<file path="src/rtl/qsys_pwm_pkg.sv">
// Shared constants for the Qsys PWM device: register offsets, bit indices, datapath width.
package qsys_pwm_pkg;
  localparam int PWM_W = 16;

  localparam logic [2:0] REG_CTRL     = 3'd0;
  localparam logic [2:0] REG_PRESCALE = 3'd1;
  localparam logic [2:0] REG_PERIOD   = 3'd2;
  localparam logic [2:0] REG_DUTY     = 3'd3;
  localparam logic [2:0] REG_COUNT    = 3'd4;
  localparam logic [2:0] REG_STATUS   = 3'd5;

  localparam int CTRL_EN     = 0;
  localparam int CTRL_POL    = 1;
  localparam int STATUS_WRAP = 0;

  // Byte-lane merge of a write into an existing register value.
  function automatic logic [PWM_W-1:0] lane_merge(input logic [PWM_W-1:0] old_v,
                                                  input logic [PWM_W-1:0] new_v,
                                                  input logic [1:0]       be);
    logic [PWM_W-1:0] m;
    m = {{8{be[1]}}, {8{be[0]}}};
    return (old_v & ~m) | (new_v & m);
  endfunction
endpackage

</file>
<file path="src/rtl/qsys_pwm_core.sv">
// PWM engine: prescaler, period counter, shadow/active period and duty, registered outputs.
module qsys_pwm_core
  import qsys_pwm_pkg::*;
#(
  parameter logic [PWM_W-1:0] RESET_PERIOD = 16'hFFFF
) (
  input  logic             gclk,
  input  logic             grst,
  input  logic             en,
  input  logic             pol,
  input  logic [PWM_W-1:0] prescale,
  input  logic [PWM_W-1:0] period_sh,
  input  logic [PWM_W-1:0] duty_sh,
  output logic [PWM_W-1:0] count,
  output logic             wrap_evt,
  output logic             pwm_out,
  output logic             pwm_wrap
);
  logic [PWM_W-1:0] presc, period_act, duty_act;
  logic             tick;

  // >= keeps the prescaler from running the full 16-bit range if PRESCALE shrinks mid-count
  assign tick     = en & (presc >= prescale);
  assign wrap_evt = tick & (count == period_act);

  always_ff @(posedge gclk or posedge grst) begin
    if (grst) begin
      presc      <= '0;
      count      <= '0;
      period_act <= RESET_PERIOD;
      duty_act   <= '0;
      pwm_out    <= 1'b0;
      pwm_wrap   <= 1'b0;
    end else begin
      if (!en) begin
        presc      <= '0;
        count      <= '0;
        pwm_wrap   <= 1'b0;
        period_act <= period_sh;
        duty_act   <= duty_sh;
      end else begin
        pwm_wrap <= wrap_evt;
        presc    <= tick ? '0 : presc + 1'b1;
        if (wrap_evt) begin
          count      <= '0;
          period_act <= period_sh;
          duty_act   <= duty_sh;
        end else if (tick) begin
          count <= count + 1'b1;
        end
      end
      pwm_out <= en ? ((count < duty_act) ^ pol) : pol;
    end
  end
endmodule

</file>
<file path="src/rtl/qsys_pwm_device.sv">
// Register-mapped 16-bit PWM on the Qsys device-side bus; zero-wait writes, one-wait-state reads.
module qsys_pwm_device
  import qsys_pwm_pkg::*;
#(
  parameter int               address_size = 5,
  parameter logic [PWM_W-1:0] RESET_PERIOD = 16'hFFFF
) (
  input  logic                  csi_MCLK_clk,
  input  logic                  rsi_MRST_reset,
  input  logic [address_size:0] device_address,
  input  logic [PWM_W-1:0]      device_writedata,
  input  logic [1:0]            device_byteenable,
  input  logic                  device_write,
  input  logic                  device_read,
  output logic [PWM_W-1:0]      device_readdata,
  output logic                  device_waitrequest,
  output logic                  pwm_out,
  output logic                  pwm_wrap
);
  logic [1:0]       ctrl;
  logic [PWM_W-1:0] prescale, period_sh, duty_sh, count, rd_mux;
  logic             wrap_sts, wrap_evt, rd_phase, in_map, wr_en, rd_start;
  logic [2:0]       reg_sel;

  assign in_map   = ~|device_address[address_size:3];
  assign reg_sel  = device_address[2:0];
  assign wr_en    = device_write & in_map;
  assign rd_start = device_read & ~rd_phase;
  // Reset gating drops the stall at once even while a read is still asserted
  assign device_waitrequest = rd_start & ~rsi_MRST_reset;

  always_ff @(posedge csi_MCLK_clk or posedge rsi_MRST_reset) begin
    if (rsi_MRST_reset) begin
      ctrl      <= '0;
      prescale  <= '0;
      period_sh <= RESET_PERIOD;
      duty_sh   <= '0;
      wrap_sts  <= 1'b0;
    end else begin
      if (wr_en) begin
        case (reg_sel)
          REG_CTRL:     if (device_byteenable[0]) ctrl <= device_writedata[1:0];
          REG_PRESCALE: prescale  <= lane_merge(prescale, device_writedata, device_byteenable);
          REG_PERIOD:   period_sh <= lane_merge(period_sh, device_writedata, device_byteenable);
          REG_DUTY:     duty_sh   <= lane_merge(duty_sh, device_writedata, device_byteenable);
          default: ;
        endcase
      end
      // A wrap in the same cycle as a clear keeps the flag set
      if (wrap_evt)
        wrap_sts <= 1'b1;
      else if (wr_en && reg_sel == REG_STATUS && device_byteenable[0] &&
               device_writedata[STATUS_WRAP])
        wrap_sts <= 1'b0;
    end
  end

  always_comb begin
    rd_mux = '0;
    if (in_map) begin
      case (reg_sel)
        REG_CTRL:     rd_mux = {{(PWM_W-2){1'b0}}, ctrl};
        REG_PRESCALE: rd_mux = prescale;
        REG_PERIOD:   rd_mux = period_sh;
        REG_DUTY:     rd_mux = duty_sh;
        REG_COUNT:    rd_mux = count;
        REG_STATUS:   rd_mux = {{(PWM_W-1){1'b0}}, wrap_sts};
        default:      rd_mux = '0;
      endcase
    end
  end

  always_ff @(posedge csi_MCLK_clk or posedge rsi_MRST_reset) begin
    if (rsi_MRST_reset) begin
      rd_phase        <= 1'b0;
      device_readdata <= '0;
    end else begin
      rd_phase <= rd_start;
      if (rd_start) device_readdata <= rd_mux;
    end
  end

  qsys_pwm_core #(.RESET_PERIOD(RESET_PERIOD)) u_core (
    .gclk      (csi_MCLK_clk),
    .grst      (rsi_MRST_reset),
    .en        (ctrl[CTRL_EN]),
    .pol       (ctrl[CTRL_POL]),
    .prescale  (prescale),
    .period_sh (period_sh),
    .duty_sh   (duty_sh),
    .count     (count),
    .wrap_evt  (wrap_evt),
    .pwm_out   (pwm_out),
    .pwm_wrap  (pwm_wrap)
  );
endmodule

</file>
<file path="config.mk">
export PLATFORM = ihp-sg13g2
export DESIGN_NAME = qsys_pwm_device
export DESIGN_NICKNAME = d
export VERILOG_FILES = /design/src/rtl/qsys_pwm_pkg.sv /design/src/rtl/qsys_pwm_core.sv /design/src/rtl/qsys_pwm_device.sv
export SDC_FILE = /design/constraint.sdc
export NUM_CORES = 1
export LEC_CHECK = 0
export BUFFER_PORTS_ARGS = -buffer_cell sg13g2_buf_2
export CORE_MARGIN = 17
export CORE_UTILIZATION = 50
export DETAILED_ROUTE_END_ITERATION = 6
export PLACE_DENSITY_LB_ADDON = 0.2
export SLEW_MARGIN = 20
export SYNTH_ARGS = -nofsm -noshare
export SYNTH_HDL_FRONTEND = slang
export SYNTH_SLANG_ARGS = --single-unit
</file>
<file path="constraint.sdc">
create_clock -name csi_MCLK_clk -period 2.9 [get_ports csi_MCLK_clk]
set_input_delay 0.435 -clock csi_MCLK_clk [delete_from_list [all_inputs] [get_ports csi_MCLK_clk]]
set_output_delay 0.435 -clock csi_MCLK_clk [all_outputs]
set_load 0.01 [all_outputs]
</file>
Word level (Yosys, flattened, before mapping) --
Index checks and enable logic that the tools add are counted.
Word-level totals: bits of input ports 28, register bits 134, word-level logic and storage cells 67
Cells by class: bitwise operators 16, reductions and logical operators 11, eq/ne operators 8, order comparisons 2, muxes and demuxes 15, add/sub/neg operators 2
Operator list (count):
- 16-bit two-way mux | 10
- 16-bit one-hot mux with 6 select lines | 1
- 16-bit bitwise AND | 4
- 16-bit bitwise OR | 3
- 16-bit by 1-bit adder with 16-bit output, second input constant | 2
- 16-bit equality test | 1
- 16-bit >= comparator | 1
- 16-bit less-than comparator | 1
- 16-bit inverter | 1
- 3-bit by 2-bit equality test with 1-bit output, second input constant | 2
- 3-bit equality test, second input constant | 2
- 2-bit AND reduction | 3
- 1-bit bitwise AND | 5
- 1-bit two-way mux | 4
- 3-bit by 1-bit equality test with 1-bit output, second input constant | 1
- 1-bit logical AND | 3
- 3-bit logical NOT | 1
- 3-bit by 1-bit != test with 1-bit output, second input constant | 1
- 3-bit AND reduction | 1
- 3-bit OR reduction | 1
- 2-bit by 1-bit != test with 1-bit output, second input constant | 1
- 1-bit inverter | 2
- 2-bit nonzero test | 1
- 1-bit logical NOT | 1
- 1-bit bitwise XOR | 1

Longest topological paths before layout --
Gate-level depths: netlist (run 1).
word-level depth 8, depth in mapped cells 11, depth with buffers taken out 8

Cells and area by module --
From an unflattened synthesis (run 1), not the netlist that was laid out.
Second synthesis, totals: cell total of the unflattened synthesis 752, area total of the unflattened synthesis 12780.4 µm²
By module, submodules not included:
- qsys_pwm_core | cells each 430, times used 1, sequential area each 3233.3 µm², area each 6780.3 µm²
- qsys_pwm_device | cells each 322, times used 1, sequential area each 3331.2 µm², area each 6000.1 µm²

Worst setup path before layout (run 1) --
Ideal clock, no wire load.
kind register -> register, start register u_core.count[1], end register u_core.count[15], setup slack 1.316 ns, data arrival time 1.458 ns, cell stages (with the launch flop) 12, period minus slack after synthesis 1.584 ns, buffers on the path 3, cell sequence dfrbpq_1 > buf_16 > and3_2 > buf_8 > nand3_1 > nor3_2 > and4_1 > buf_8 > nand4_1 > nor2b_1 > o21ai_1 > a21oi_1
Between the ends: longest elaborated chain between the ends 4, elaborated cells on any way between the ends 7, classes of those cells add/sub: 1; eq/ne: 2; mux: 3; bitwise: 1
Ends and longest elaborated chain:
- start: declaration | line qsys_pwm_core.sv:14 | output logic [PWM_W-1:0] count,
- start signal: assignment | line qsys_pwm_core.sv:49 | count <= count + 1'b1;
- 16-bit by 1-bit adder with 16-bit output or 16-bit equality test (tied branches) | line qsys_pwm_core.sv:49, qsys_pwm_core.sv:24
- 16-bit two-way mux or 1-bit bitwise AND (tied branches) | line qsys_pwm_core.sv:48, qsys_pwm_core.sv:24
- 16-bit two-way mux | line qsys_pwm_core.sv:44 | if (wrap_evt) begin
- 16-bit two-way mux | line qsys_pwm_core.sv:35 | if (!en) begin
Parallel ways exist; a longest one is shown, timed or not. The select of a mux whose other input is x is not followed. A chain may end at the register's enable or synchronous reset.

Worst setup path in the final report (run 1) --
start register u_core.count[3], end register u_core.duty_act[1]
Between the ends: longest elaborated chain between the ends 3
Ends and longest elaborated chain:
- 16-bit equality test | line qsys_pwm_core.sv:24 | assign wrap_evt = tick & (count == period_act);
- 1-bit bitwise AND | line qsys_pwm_core.sv:24
- 2-bit by 1-bit != test with 1-bit output (no line)
- end signal: assignment | line qsys_pwm_core.sv:40 | duty_act <= duty_sh;
- end signal: assignment | line qsys_pwm_core.sv:47 | duty_act <= duty_sh;
- end: declaration | line qsys_pwm_core.sv:19 | logic [PWM_W-1:0] presc, period_act, duty_act;
No other way between the ends.

==> results.sh, run 1 <==
export IMPL_core_area_sq_mm=0.02447
export IMPL_synth_cell_area_sq_mm=0.01257
export IMPL_avgSynthCellArea_sq_um=17.66
export IMPL_hold_violations=0
export IMPL_finalWirelength_mm=24.10
export IMPL_dp_cells=767
export IMPL_fin_crit_sh_pct=77.86
export IMPL_antenna_cells=0
export IMPL_power_leakage_uw=0.7213
export IMPL_setup_worst_path_start_class="flip-flop"
export IMPL_hold_class="in -> reg"
export IMPL_reg2reg_from="u_core.count[3]$_DFFE_PP0P_"
export IMPL_clock_path_buffers=3
export IMPL_ys_warn_count=1
export IMPL_worstSetupEndpointType="flip-flop"
export IMPL_cp_slowest_cell="dfrbpq_1"
export IMPL_numCtsBuffers=49
export IMPL_routedWlPerCell_microns=29.32
export IMPL_grt_ovfl_total=0
export IMPL_start_util_pct=51.37
export IMPL_cts_tree="built"
export IMPL_ir_drop_mv=5.608
export IMPL_fmax_mhz=442.9
export IMPL_relSlewSlack_pct=81.98
export IMPL_cts_clk_slew_worst_paths_ps=20
export IMPL_viasPerCell=6.550
export IMPL_nWellTaps=0
export IMPL_htree_levels=5
export IMPL_synth_seq_cells=134
export IMPL_die_area_sq_mm=0.03708
export IMPL_period_needed_ps=2258
export IMPL_cts_hold_buf=0
export IMPL_drv_fanout=1
export IMPL_stdcell_count=822
export IMPL_finalClockSkew_ps=4.831
export IMPL_rsz0062_at_grt="false"
export IMPL_cp_top_family="buffers and inverters"
export IMPL_tightest_slew_ps=451.8
export IMPL_grt_antenna_before_repair=0
export IMPL_cellPowerDensity_mw_per_mm2=396.3
export IMPL_die_width_microns=192.6
export IMPL_cts_root_buf="buf_8"
export IMPL_tns_ps=0
export IMPL_crit_chain="xor2_1 -> inv_1 -> nor3_1 -> nand4_1 -> nor4_2 -> inv_1 -> o21ai_1 -> buf_1 -> buf_1 -> mux2_1"
export IMPL_gp_congestion=0.4687
export IMPL_setup_viol=0
export IMPL_cap_violations=0
export IMPL_crit_required_ps=3150
export IMPL_vias=5384
export IMPL_hpwl_mm=18.70
export IMPL_clock_sinks=134
export IMPL_preCtsSetupSlack_ps=660.1
export IMPL_cp_arrival_ps=2510
export IMPL_min_from="device_writedata[9]"
export IMPL_drive_gt1_share_pct=12.29
export IMPL_critPathMaxStageDelay_ps=270
export IMPL_io_buffer_count=46
export IMPL_drv_slew=0
export IMPL_grt_max_degree=17
export IMPL_violations="max-fanout violations"
export IMPL_path_class="reg -> reg"
export IMPL_first_pass_iters=4
export IMPL_worstSetupStartpoint="u_core.count[3]$_DFFE_PP0P_"
export IMPL_cp_max_fo=8
export IMPL_status="complete, but fails checks"
export IMPL_drt_iter0_drc=375
export IMPL_setup_slack_ps=642.0
export IMPL_synth_cells=712
export IMPL_cp_buffers_inverters=4
export IMPL_seq_area_frac_synth_pct=52.22
export IMPL_syn_num_nets=740
export IMPL_synthToLayoutAreaGrowth_pct=14.72
export IMPL_power_uw=5716
export IMPL_post_cts_setup_buffers=0
export IMPL_die_h_microns=192.6
export IMPL_fin_nets=846
export IMPL_clock_latency_ps=370
export IMPL_ys_types=34
export IMPL_grt_pass1_vias=5484
export IMPL_grt_pass1_wl_mm=37.94
export IMPL_drc=0
export IMPL_ant_nets=0
export IMPL_grt_total_usage_pct=8.997
export IMPL_ioPinCount=47
export IMPL_rows=41
export IMPL_cts_resized=0
==> cell type report <==
class / count / area, sq um
multi-input combinational: 491 / 5265
clock buffer: 49 / 1504
timing repair buffer: 109 / 874.5
sequential: 134 / 6565
clock inverter: 6 / 32.66
fill: 1267 / 10050
inverter: 33 / 181.4
==> worst reg2reg max path, stage delays in order (launching register included) <==
cell and delay, ps:
dfrbpq_1 270, xor2_1 190, inv_1 60, nor3_1 110
nand4_1 160, nor4_2 260, inv_1 130, o21ai_1 240
buf_1 270, buf_1 250, mux2_1 200
==> routing by layer <==
metal / global-route usage (%) / wire (microns) / up-vias
Metal4: 0 / 827 / 0
Metal5: 0 / 0 / -
Metal2: 22.80 / 12740 / 2478
Metal3: 14.11 / 10540 / 132
Metal1: - / - / 2774
==> worst paths after layout <==
kind                            slack [ps]  depth (start not counted)                             end
worst min-delay path                   230                          2        period_sh[9]$_DFFE_PP1P_
min in group asynchronous              360                          2       u_core.presc[8]$_DFF_PP0_
worst min register to register         280                          2  device_readdata[8]$_DFFE_PP0P_
max in group asynchronous             1790                          5     u_core.count[2]$_DFFE_PP0P_
worst max-delay path                   640                         10  u_core.duty_act[1]$_DFFE_PP0P_
worst max register to register         640                         10  u_core.duty_act[1]$_DFFE_PP0P_
==> synthesized netlist by cell type <==
master / n / area, sq um
a21o_1: 1 / 12.70
a21oi_1: 33 / 299.4
a221oi_1: 8 / 116.1
a22oi_1: 19 / 206.1
and2_1: 7 / 63.50
and3_1: 1 / 12.70
and3_2: 2 / 25.40
and4_1: 4 / 58.06
buf_1: 36 / 261.3
buf_16: 1 / 45.36
buf_2: 10 / 90.72
buf_8: 7 / 165.1
dfrbpq_1: 134 / 6564
inv_1: 33 / 179.6
mux2_1: 65 / 1179
mux4_1: 1 / 38.10
nand2_1: 68 / 493.5
nand2_2: 1 / 10.89
nand2b_1: 23 / 208.7
nand3_1: 14 / 127.0
nand3b_1: 6 / 76.20
nand4_1: 16 / 174.2
nor2_1: 55 / 399.2
nor2b_1: 19 / 172.4
nor3_1: 8 / 72.58
nor3_2: 1 / 16.33
nor4_1: 3 / 32.66
nor4_2: 1 / 21.77
o21ai_1: 88 / 798.3
or2_1: 5 / 45.36
or3_1: 3 / 38.10
or4_1: 6 / 87.09
xnor2_1: 13 / 188.7
xor2_1: 20 / 290.3
==> where the power goes <==
group	internal (uW)	total, uW	switching [uW]
Combinational	249	530	281
Clock	1640	2300	664
Sequential	2760	2880	119
==> stage by stage <==
step / hold WS, ps / cell area (sq um) / util [%]
floorplan: 270.0 / 12570 / -
global placement: 272.8 / 12890 / 52.65
detailed placement: 276.3 / 12890 / 52.65
CTS: 215.8 / 14420 / 58.93
global route: 204.8 / 14420 / 58.93
finish: 233.3 / 14420 / 58.93
==> cells in the final DEF (no fill, tap or decap), types with 20 or more instances in the layout <==
master	instances
nand2b_1	23
nand2_1	68
inv_1	38
nor2_1	55
buf_1	63
buf_8	33
xor2_1	20
mux2_1	65
o21ai_1	88
buf_2	46
dfrbpq_1	134
a21oi_1	33
==> sequential cells by signal (all words and copies together) (netlist names), 2 cells and up <==
register / flops
device_readdata: 16
duty_sh: 16
period_sh: 16
prescale: 16
u_core.count: 16
u_core.duty_act: 16
u_core.period_act: 16
u_core.presc: 16
ctrl: 2
==> logic make-up (layout without fill, tap and decap cells) <==
logic type	after synthesis	after routing	share of synthesized area, %
AO/OA/AOI/OAI	149	149	11.40
flip-flops	134	134	52.22
XOR/XNOR	33	33	3.810
multiplexers	66	66	9.684
AND/OR/NAND/NOR	243	243	16.99
buffers and inverters	87	197	5.903
(Power assumes the default switching activity.)
==> run 2, diff against run 1 <==
- clock period: 2.9 -> 2.15 ns (I/O delays scaled with it)
==> run 2 against run 1 <==
The flow still finishes with violations (max-fanout violations); clock-buffer cell count unchanged; non-clock buffer count is 6 higher; largest power group unchanged; clock power increased by 36%; critical endpoint is now u_core.count[15]$_DFFE_PP0P_.
==> results.sh, run 2 (synthesis results as in run 1) <==
export IMPL_cp_max_fo=7
export IMPL_antenna_cells=0
export IMPL_rows=41
export IMPL_io_buffer_count=46
export IMPL_power_frac_clock_pct=40.4
export IMPL_critPathMaxStageDelay_ps=280
export IMPL_ant_nets=0
export IMPL_crit_required_ps=2390
export IMPL_power_leakage_uw=0.7238
export IMPL_hpwl_mm=19.01
export IMPL_ir_drop_mv=12.36
export IMPL_status="complete, but fails checks"
export IMPL_drv_fanout=1
export IMPL_numCtsBuffers=49
export IMPL_clock_path_buffers=3
export IMPL_mostFrequentLayoutCell="dfrbpq_1"
export IMPL_finalWirelength_mm=24.28
export IMPL_cts_root_buf="buf_8"
export IMPL_grt_max_degree=17
export IMPL_min_delay_path_depth=2
export IMPL_first_pass_iters=4
export IMPL_cap_violations=0
export IMPL_gp_congestion=0.4719
export IMPL_worstSetupEndpointType="flip-flop"
export IMPL_routedWlPerCell_microns=29.33
export IMPL_cp_slowest_cell="a221oi_1"
export IMPL_grt_pass1_vias=5513
export IMPL_clock_latency_ps=370
export IMPL_p_int_uw=6282
export IMPL_fin_nets=852
export IMPL_cp_arrival_ps=2200
export IMPL_clock_sinks=134
export IMPL_drive_gt1_share_pct=12.92
export IMPL_hold_class="in -> reg"
export IMPL_drc=0
export IMPL_r2r_cells=11
export IMPL_viasPerCell=6.600
export IMPL_swShare_pct=18.70
export IMPL_cts_clk_slew_worst_paths_ps=30
export IMPL_die_area_sq_mm=0.03708
export IMPL_synthToLayoutAreaGrowth_pct=15.20
export IMPL_fin_util_pct=59.17
export IMPL_grt_most_used_layer="Metal2"
export IMPL_core_area_sq_mm=0.02447
export IMPL_min_from="device_writedata[2]"
export IMPL_nWellTaps=0
export IMPL_cp_top_family="compound AO/OA/AOI/OAI gates"
export IMPL_switchingPower_uw=1446
export IMPL_ioPinCount=47
export IMPL_grt_total_usage_pct=9.021
export IMPL_start_util_pct=51.37
export IMPL_tns_ps=0
export IMPL_cp_buffers_inverters=3
export IMPL_cp_common_cell="buf_1"
export IMPL_setup_worst_path_start_class="flip-flop"
export IMPL_relSlewSlack_pct=85.42
export IMPL_hold_violations=0
export IMPL_post_cts_setup_buffers=0
export IMPL_pwr_share_comb_pct=9.3
export IMPL_multi_input_comb_area_sq_mm=0.005265
export IMPL_reg2reg_from="prescale[3]$_DFFE_PP0P_"
export IMPL_fin_crit_sh_pct=91.06
export IMPL_grt_pass1_wl_mm=38.00
export IMPL_regToRegSetupSlack_ps=190
export IMPL_grt_util_metal3_pct=14.01
export IMPL_mostFrequentLayoutCells="dfrbpq_1 (134), o21ai_1 (88), nand2_1 (68), mux2_1 (65), buf_1 (63)"
export IMPL_cellPowerDensity_mw_per_mm2=533.6
export IMPL_cts_resized=0
export IMPL_drv_slew=0
export IMPL_regArea_sq_mm=0.006565
export IMPL_rsz0062_at_grt="false"
export IMPL_setup_viol=0
export IMPL_grt_use_metal2_pct=22.50
export IMPL_die_width_microns=192.6
export IMPL_die_h_microns=192.6
export IMPL_htree_levels=5
export IMPL_cts_tree="built"
export IMPL_finalClockSkew_ps=5.974
export IMPL_drt_iter0_drc=381
export IMPL_grt_antenna_before_repair=0
export IMPL_hold_end="period_sh[2]$_DFFE_PP1P_"
export IMPL_path_class="reg -> reg"
export IMPL_cts_hold_buf=0
export IMPL_grt_use_metal4_pct=0.5290
export IMPL_violations="max-fanout violations"
export IMPL_vias=5465
export IMPL_period_needed_ps=1958
export IMPL_crit_chain="nor2b_1 -> nor3_1 -> a221oi_1 -> o21ai_1 -> a21o_1 -> a221oi_1 -> buf_1 -> buf_1 -> buf_1 -> or4_1 -> a21oi_1"
export IMPL_rr_endpoint="u_core.count[15]$_DFFE_PP0P_"
export IMPL_grt_ovfl_total=0
export IMPL_power_frac_seq_pct=50.3
export IMPL_fmax_mhz=510.8
export IMPL_fillers=1237
export IMPL_tightest_slew_ps=365.7
-- run 2: cell types whose count changed in the layout (fill, tap and decap cells not counted), sizes merged --
cell,previous run,this run
buf,158,164
-- run 2: worst max-delay path by stage --
stage	start	end	slack [ps]	cells past startpoint
floorplan	rsi_MRST_reset	ctrl[0]$_DFFE_PP0P_	450	1
global placement	u_core.presc[2]$_DFF_PP0_	u_core.count[15]$_DFFE_PP0P_	300	11
detailed placement	prescale[3]$_DFFE_PP0P_	u_core.count[15]$_DFFE_PP0P_	260	11
CTS	prescale[3]$_DFFE_PP0P_	u_core.count[15]$_DFFE_PP0P_	220	11
global route	prescale[3]$_DFFE_PP0P_	u_core.count[14]$_DFFE_PP0P_	0.3	11
finish	prescale[3]$_DFFE_PP0P_	u_core.count[15]$_DFFE_PP0P_	190	11
-- run 2: metal layers --
layer	up-vias	routed length (microns)
Metal5	-	0
Metal2	2494	12410
Metal1	2782	-
Metal3	189	10570
Metal4	0	1309
-- run 2: layout make-up --
cell class,count,area share [%]
flip-flops and latches,134,45.33
multi-input cells,491,36.36
clock buffers,49,10.39
clock inverters,6,0.2255
repair buffers,115,6.452
inverters,33,1.253
-- run 2: power groups by stage --
stage                     logic, uW  clock network [uW]  registers (uW)
final                           719                3120            3890
after global routing            798                3270            3920
after CTS                       719                3140            3890
after detailed placement        715                   0            3920
after global placement          696                   0            3910
after floorplan                 596                   0            3860
-- run 2: worst register-to-register path, stage delays in order (launching register included) --
cell and delay (ps):
dfrbpq_1 210, nor2b_1 140, nor3_1 70, a221oi_1 170, o21ai_1 120, a21o_1 140
a221oi_1 280, buf_1 200, buf_1 140, buf_1 180, or4_1 140, a21oi_1 60
-- run 2: metrics by stage --
step	total power [uW]	hold WS (ps)	setup WS (ps)	instances	area (sq um)
global route	7984	96.22	0.2998	828	14480
CTS	7748	90.58	220.3	828	14480
detailed placement	4632	281.2	255.6	773	12950
global placement	4606	272.6	304.4	773	12950
floorplan	4451	270.0	448.9	712	12570
finish	7728	116.4	192.2	828	14480
==> run 3, diff against run 2 <==
- ABC_AREA: not set -> 1
==> run 3 against run 2 <==
The run still ends with max-fanout violations unresolved; final cell count rose by 18%; global-route usage is 0.49 points higher; via count grew 15%; clock skew increased by 0.67 ps; combinational power down 45%; setup slack better by 220 ps; die area rose by 1.3%; critical endpoint is now u_core.period_act[10]$_DFFE_PP1P_; highest routed layer is now Metal5.
==> results.sh, run 3 <==
export IMPL_cts_tree="built"
export IMPL_start_util_pct=51.74
export IMPL_seq_area_frac_synth_pct=51.38
export IMPL_drv_fanout=1
export IMPL_hold_violations=0
export IMPL_grt_max_degree=17
export IMPL_path_class="reg -> reg"
export IMPL_synthFlopType="dfrbpq_1"
export IMPL_relSlewSlack_pct=84.21
export IMPL_fmax_mhz=576.8
export IMPL_multi_input_comb_area_sq_mm=0.005191
export IMPL_clock_sinks=134
export IMPL_violations="max-fanout violations"
export IMPL_drc=0
export IMPL_swShare_pct=17.55
export IMPL_synthToLayoutAreaGrowth_pct=15.80
export IMPL_status="complete, but fails checks"
export IMPL_antenna_cells=0
export IMPL_gp_congestion=0.5127
export IMPL_numCtsBuffers=49
export IMPL_worstSetupEndpointType="flip-flop"
export IMPL_grt_antenna_before_repair=0
export IMPL_hpwl_mm=19.62
export IMPL_die_width_microns=193.9
export IMPL_core_area_sq_mm=0.02470
export IMPL_synth_cell_area_sq_mm=0.01278
export IMPL_switchingPower_uw=1260
export IMPL_synth_common_cells="nand2_1 (207), dfrbpq_1 (134), inv_1 (97)"
export IMPL_crit_end="u_core.period_act[10]$_DFFE_PP1P_"
export IMPL_rr_endpoint="u_core.period_act[10]$_DFFE_PP1P_"
export IMPL_worstSetupStartpoint="u_core.count[8]$_DFFE_PP0P_"
export IMPL_power_leakage_uw=0.7030
export IMPL_grt_ovfl_total=0
export IMPL_regArea_sq_mm=0.006565
export IMPL_fin_crit_sh_pct=80.64
export IMPL_rows=41
export IMPL_routedWlPerCell_microns=26.26
export IMPL_io_buffer_count=46
export IMPL_fillers=1312
export IMPL_synth_top_cell_area_share_pct=51.38
export IMPL_crit_chain="xor2_1 -> inv_1 -> nor4_1 -> nand3_1 -> nor4_1 -> nand2_1 -> nand2_2 -> buf_1 -> nand2_1 -> nand2_1"
export IMPL_crit_required_ps=2400
export IMPL_mostFrequentLayoutCell="nand2_1"
export IMPL_grt_pass1_vias=6464
export IMPL_syn_num_nets=882
export IMPL_viasPerCell=6.400
export IMPL_synth_top_cells_by_area="dfrbpq_1 (51%), nand2_1 (12%), o21ai_1 (4.5%)"
export IMPL_synth_top_area_cell="dfrbpq_1"
export IMPL_period_needed_ps=1734
export IMPL_avgSynthCellArea_sq_um=14.96
export IMPL_grt_total_usage_pct=9.514
export IMPL_power_frac_seq_pct=50.8
export IMPL_htree_levels=5
export IMPL_ys_types=32
export IMPL_critPathMaxStageDelay_ps=270
export IMPL_hold_class="in -> reg"
export IMPL_setup_viol=0
export IMPL_drv_slew=0
export IMPL_synth_most_common_cell="nand2_1"
export IMPL_drive_gt1_share_pct=13.05
export IMPL_cts_root_buf="buf_8"
export IMPL_nWellTaps=0
export IMPL_finalClockSkew_ps=6.647
export IMPL_regToRegSetupSlack_ps=420
export IMPL_die_area_sq_mm=0.03758
export IMPL_ys_warn_count=1
export IMPL_pwr_share_comb_pct=5.5
export IMPL_power_uw=7180
export IMPL_ir_drop_mv=25.50
export IMPL_grt_pass1_wl_mm=41.38
export IMPL_mostFrequentLayoutCells="nand2_1 (207), dfrbpq_1 (134), inv_1 (102), buf_1 (72), o21ai_1 (64)"
export IMPL_p_int_uw=5920
export IMPL_cp_slowest_cell="dfrbpq_1"
export IMPL_cts_hold_buf=0
export IMPL_cp_arrival_ps=1980
export IMPL_vias=6278
export IMPL_post_cts_setup_buffers=0
export IMPL_cts_resized=0
export IMPL_drt_iter0_drc=436
export IMPL_cap_violations=0
export IMPL_ant_nets=0
export IMPL_die_h_microns=193.9
export IMPL_finalWirelength_mm=25.76
export IMPL_ioPinCount=47
export IMPL_cp_common_cell="nand2_1"
export IMPL_cellPowerDensity_mw_per_mm2=485.2
export IMPL_tightest_slew_ps=396.0
export IMPL_cp_max_fo=8
export IMPL_synth_cells=854
export IMPL_clock_latency_ps=370
export IMPL_clock_path_buffers=3
export IMPL_rsz0062_at_grt="false"
export IMPL_setup_worst_path_start_class="flip-flop"
export IMPL_power_frac_clock_pct=43.6
export IMPL_fin_nets=1005
export IMPL_first_pass_iters=5
export IMPL_synth_seq_cells=134
export IMPL_r2r_cells=10
export IMPL_reg2reg_from="u_core.count[8]$_DFFE_PP0P_"
export IMPL_tns_ps=0
export IMPL_cts_clk_slew_worst_paths_ps=20
run 3: layout make-up:
type | instances | area share (%)
Multi-Input combinational cell | 573 | 35.08
Clock buffer | 49 | 10.16
Clock inverter | 6 | 0.2207
Sequential cell | 134 | 44.36
Inverter | 99 | 3.703
Timing Repair Buffer | 120 | 6.474
run 3: layer usage:
metal	global-route usage, %	routed length, microns	vias to the layer above
Metal1	-	-	3163
Metal2	22.74	12760	2892
Metal3	15.49	11620	221
Metal4	0.6403	1383	2
Metal5	0	2	-
run 3: how the worst min path moves through the flow:
stage                                     from                        end  slack (ps)  cells after the start
after floorplan             rd_phase$_DFF_PP0_         rd_phase$_DFF_PP0_         230                      1
after global placement      rd_phase$_DFF_PP0_         rd_phase$_DFF_PP0_         250                      1
after detailed placement    rd_phase$_DFF_PP0_         rd_phase$_DFF_PP0_         250                      1
after CTS                  device_writedata[1]   period_sh[1]$_DFFE_PP1P_          80                      2
after global routing       device_writedata[1]   period_sh[1]$_DFFE_PP1P_          80                      2
final                     device_writedata[13]  period_sh[13]$_DFFE_PP1P_         110                      2
run 3: power groups by stage:
| stage | combinational [uW] | clock [uW] | sequential (uW) |
|---|---|---|---|
| after floorplan | 286 | 0 | 3650 |
| after global placement | 384 | 0 | 3670 |
| after detailed placement | 392 | 0 | 3670 |
| after CTS | 396 | 3140 | 3650 |
| after global routing | 451 | 3270 | 3660 |
| final | 397 | 3130 | 3650 |
run 3: logic make-up after synthesis:
kind of cell / after synthesis / share of synthesized area, %
XOR/XNOR: 24 / 2.726
buffers and inverters: 147 / 8.009
AND/OR/NAND/NOR: 405 / 26.51
AO/OA/AOI/OAI: 144 / 11.37
flip-flops: 134 / 51.38
run 3: critical path, delay by kind of cell, from the launching register on:
| kind | cells | cell delay, ps |
|---|---|---|
| xor+xnor | 1 | 220 |
| flops | 1 | 270 |
| simple gates | 7 | 880 |
| buf+inv | 2 | 240 |
run 3: stage by stage:
step,std cells,cell area [sq um],hold WS (ps),worst slack [ps],util [%]
floorplan,854,12780,233.2,448.9,-
global placement,926,13260,245.3,530.1,53.70
detailed placement,926,13260,253.3,476.7,53.70
CTS,981,14800,84.97,443.4,59.92
global route,981,14800,77.92,232.5,59.92
finish,981,14800,107.8,416.2,59.92
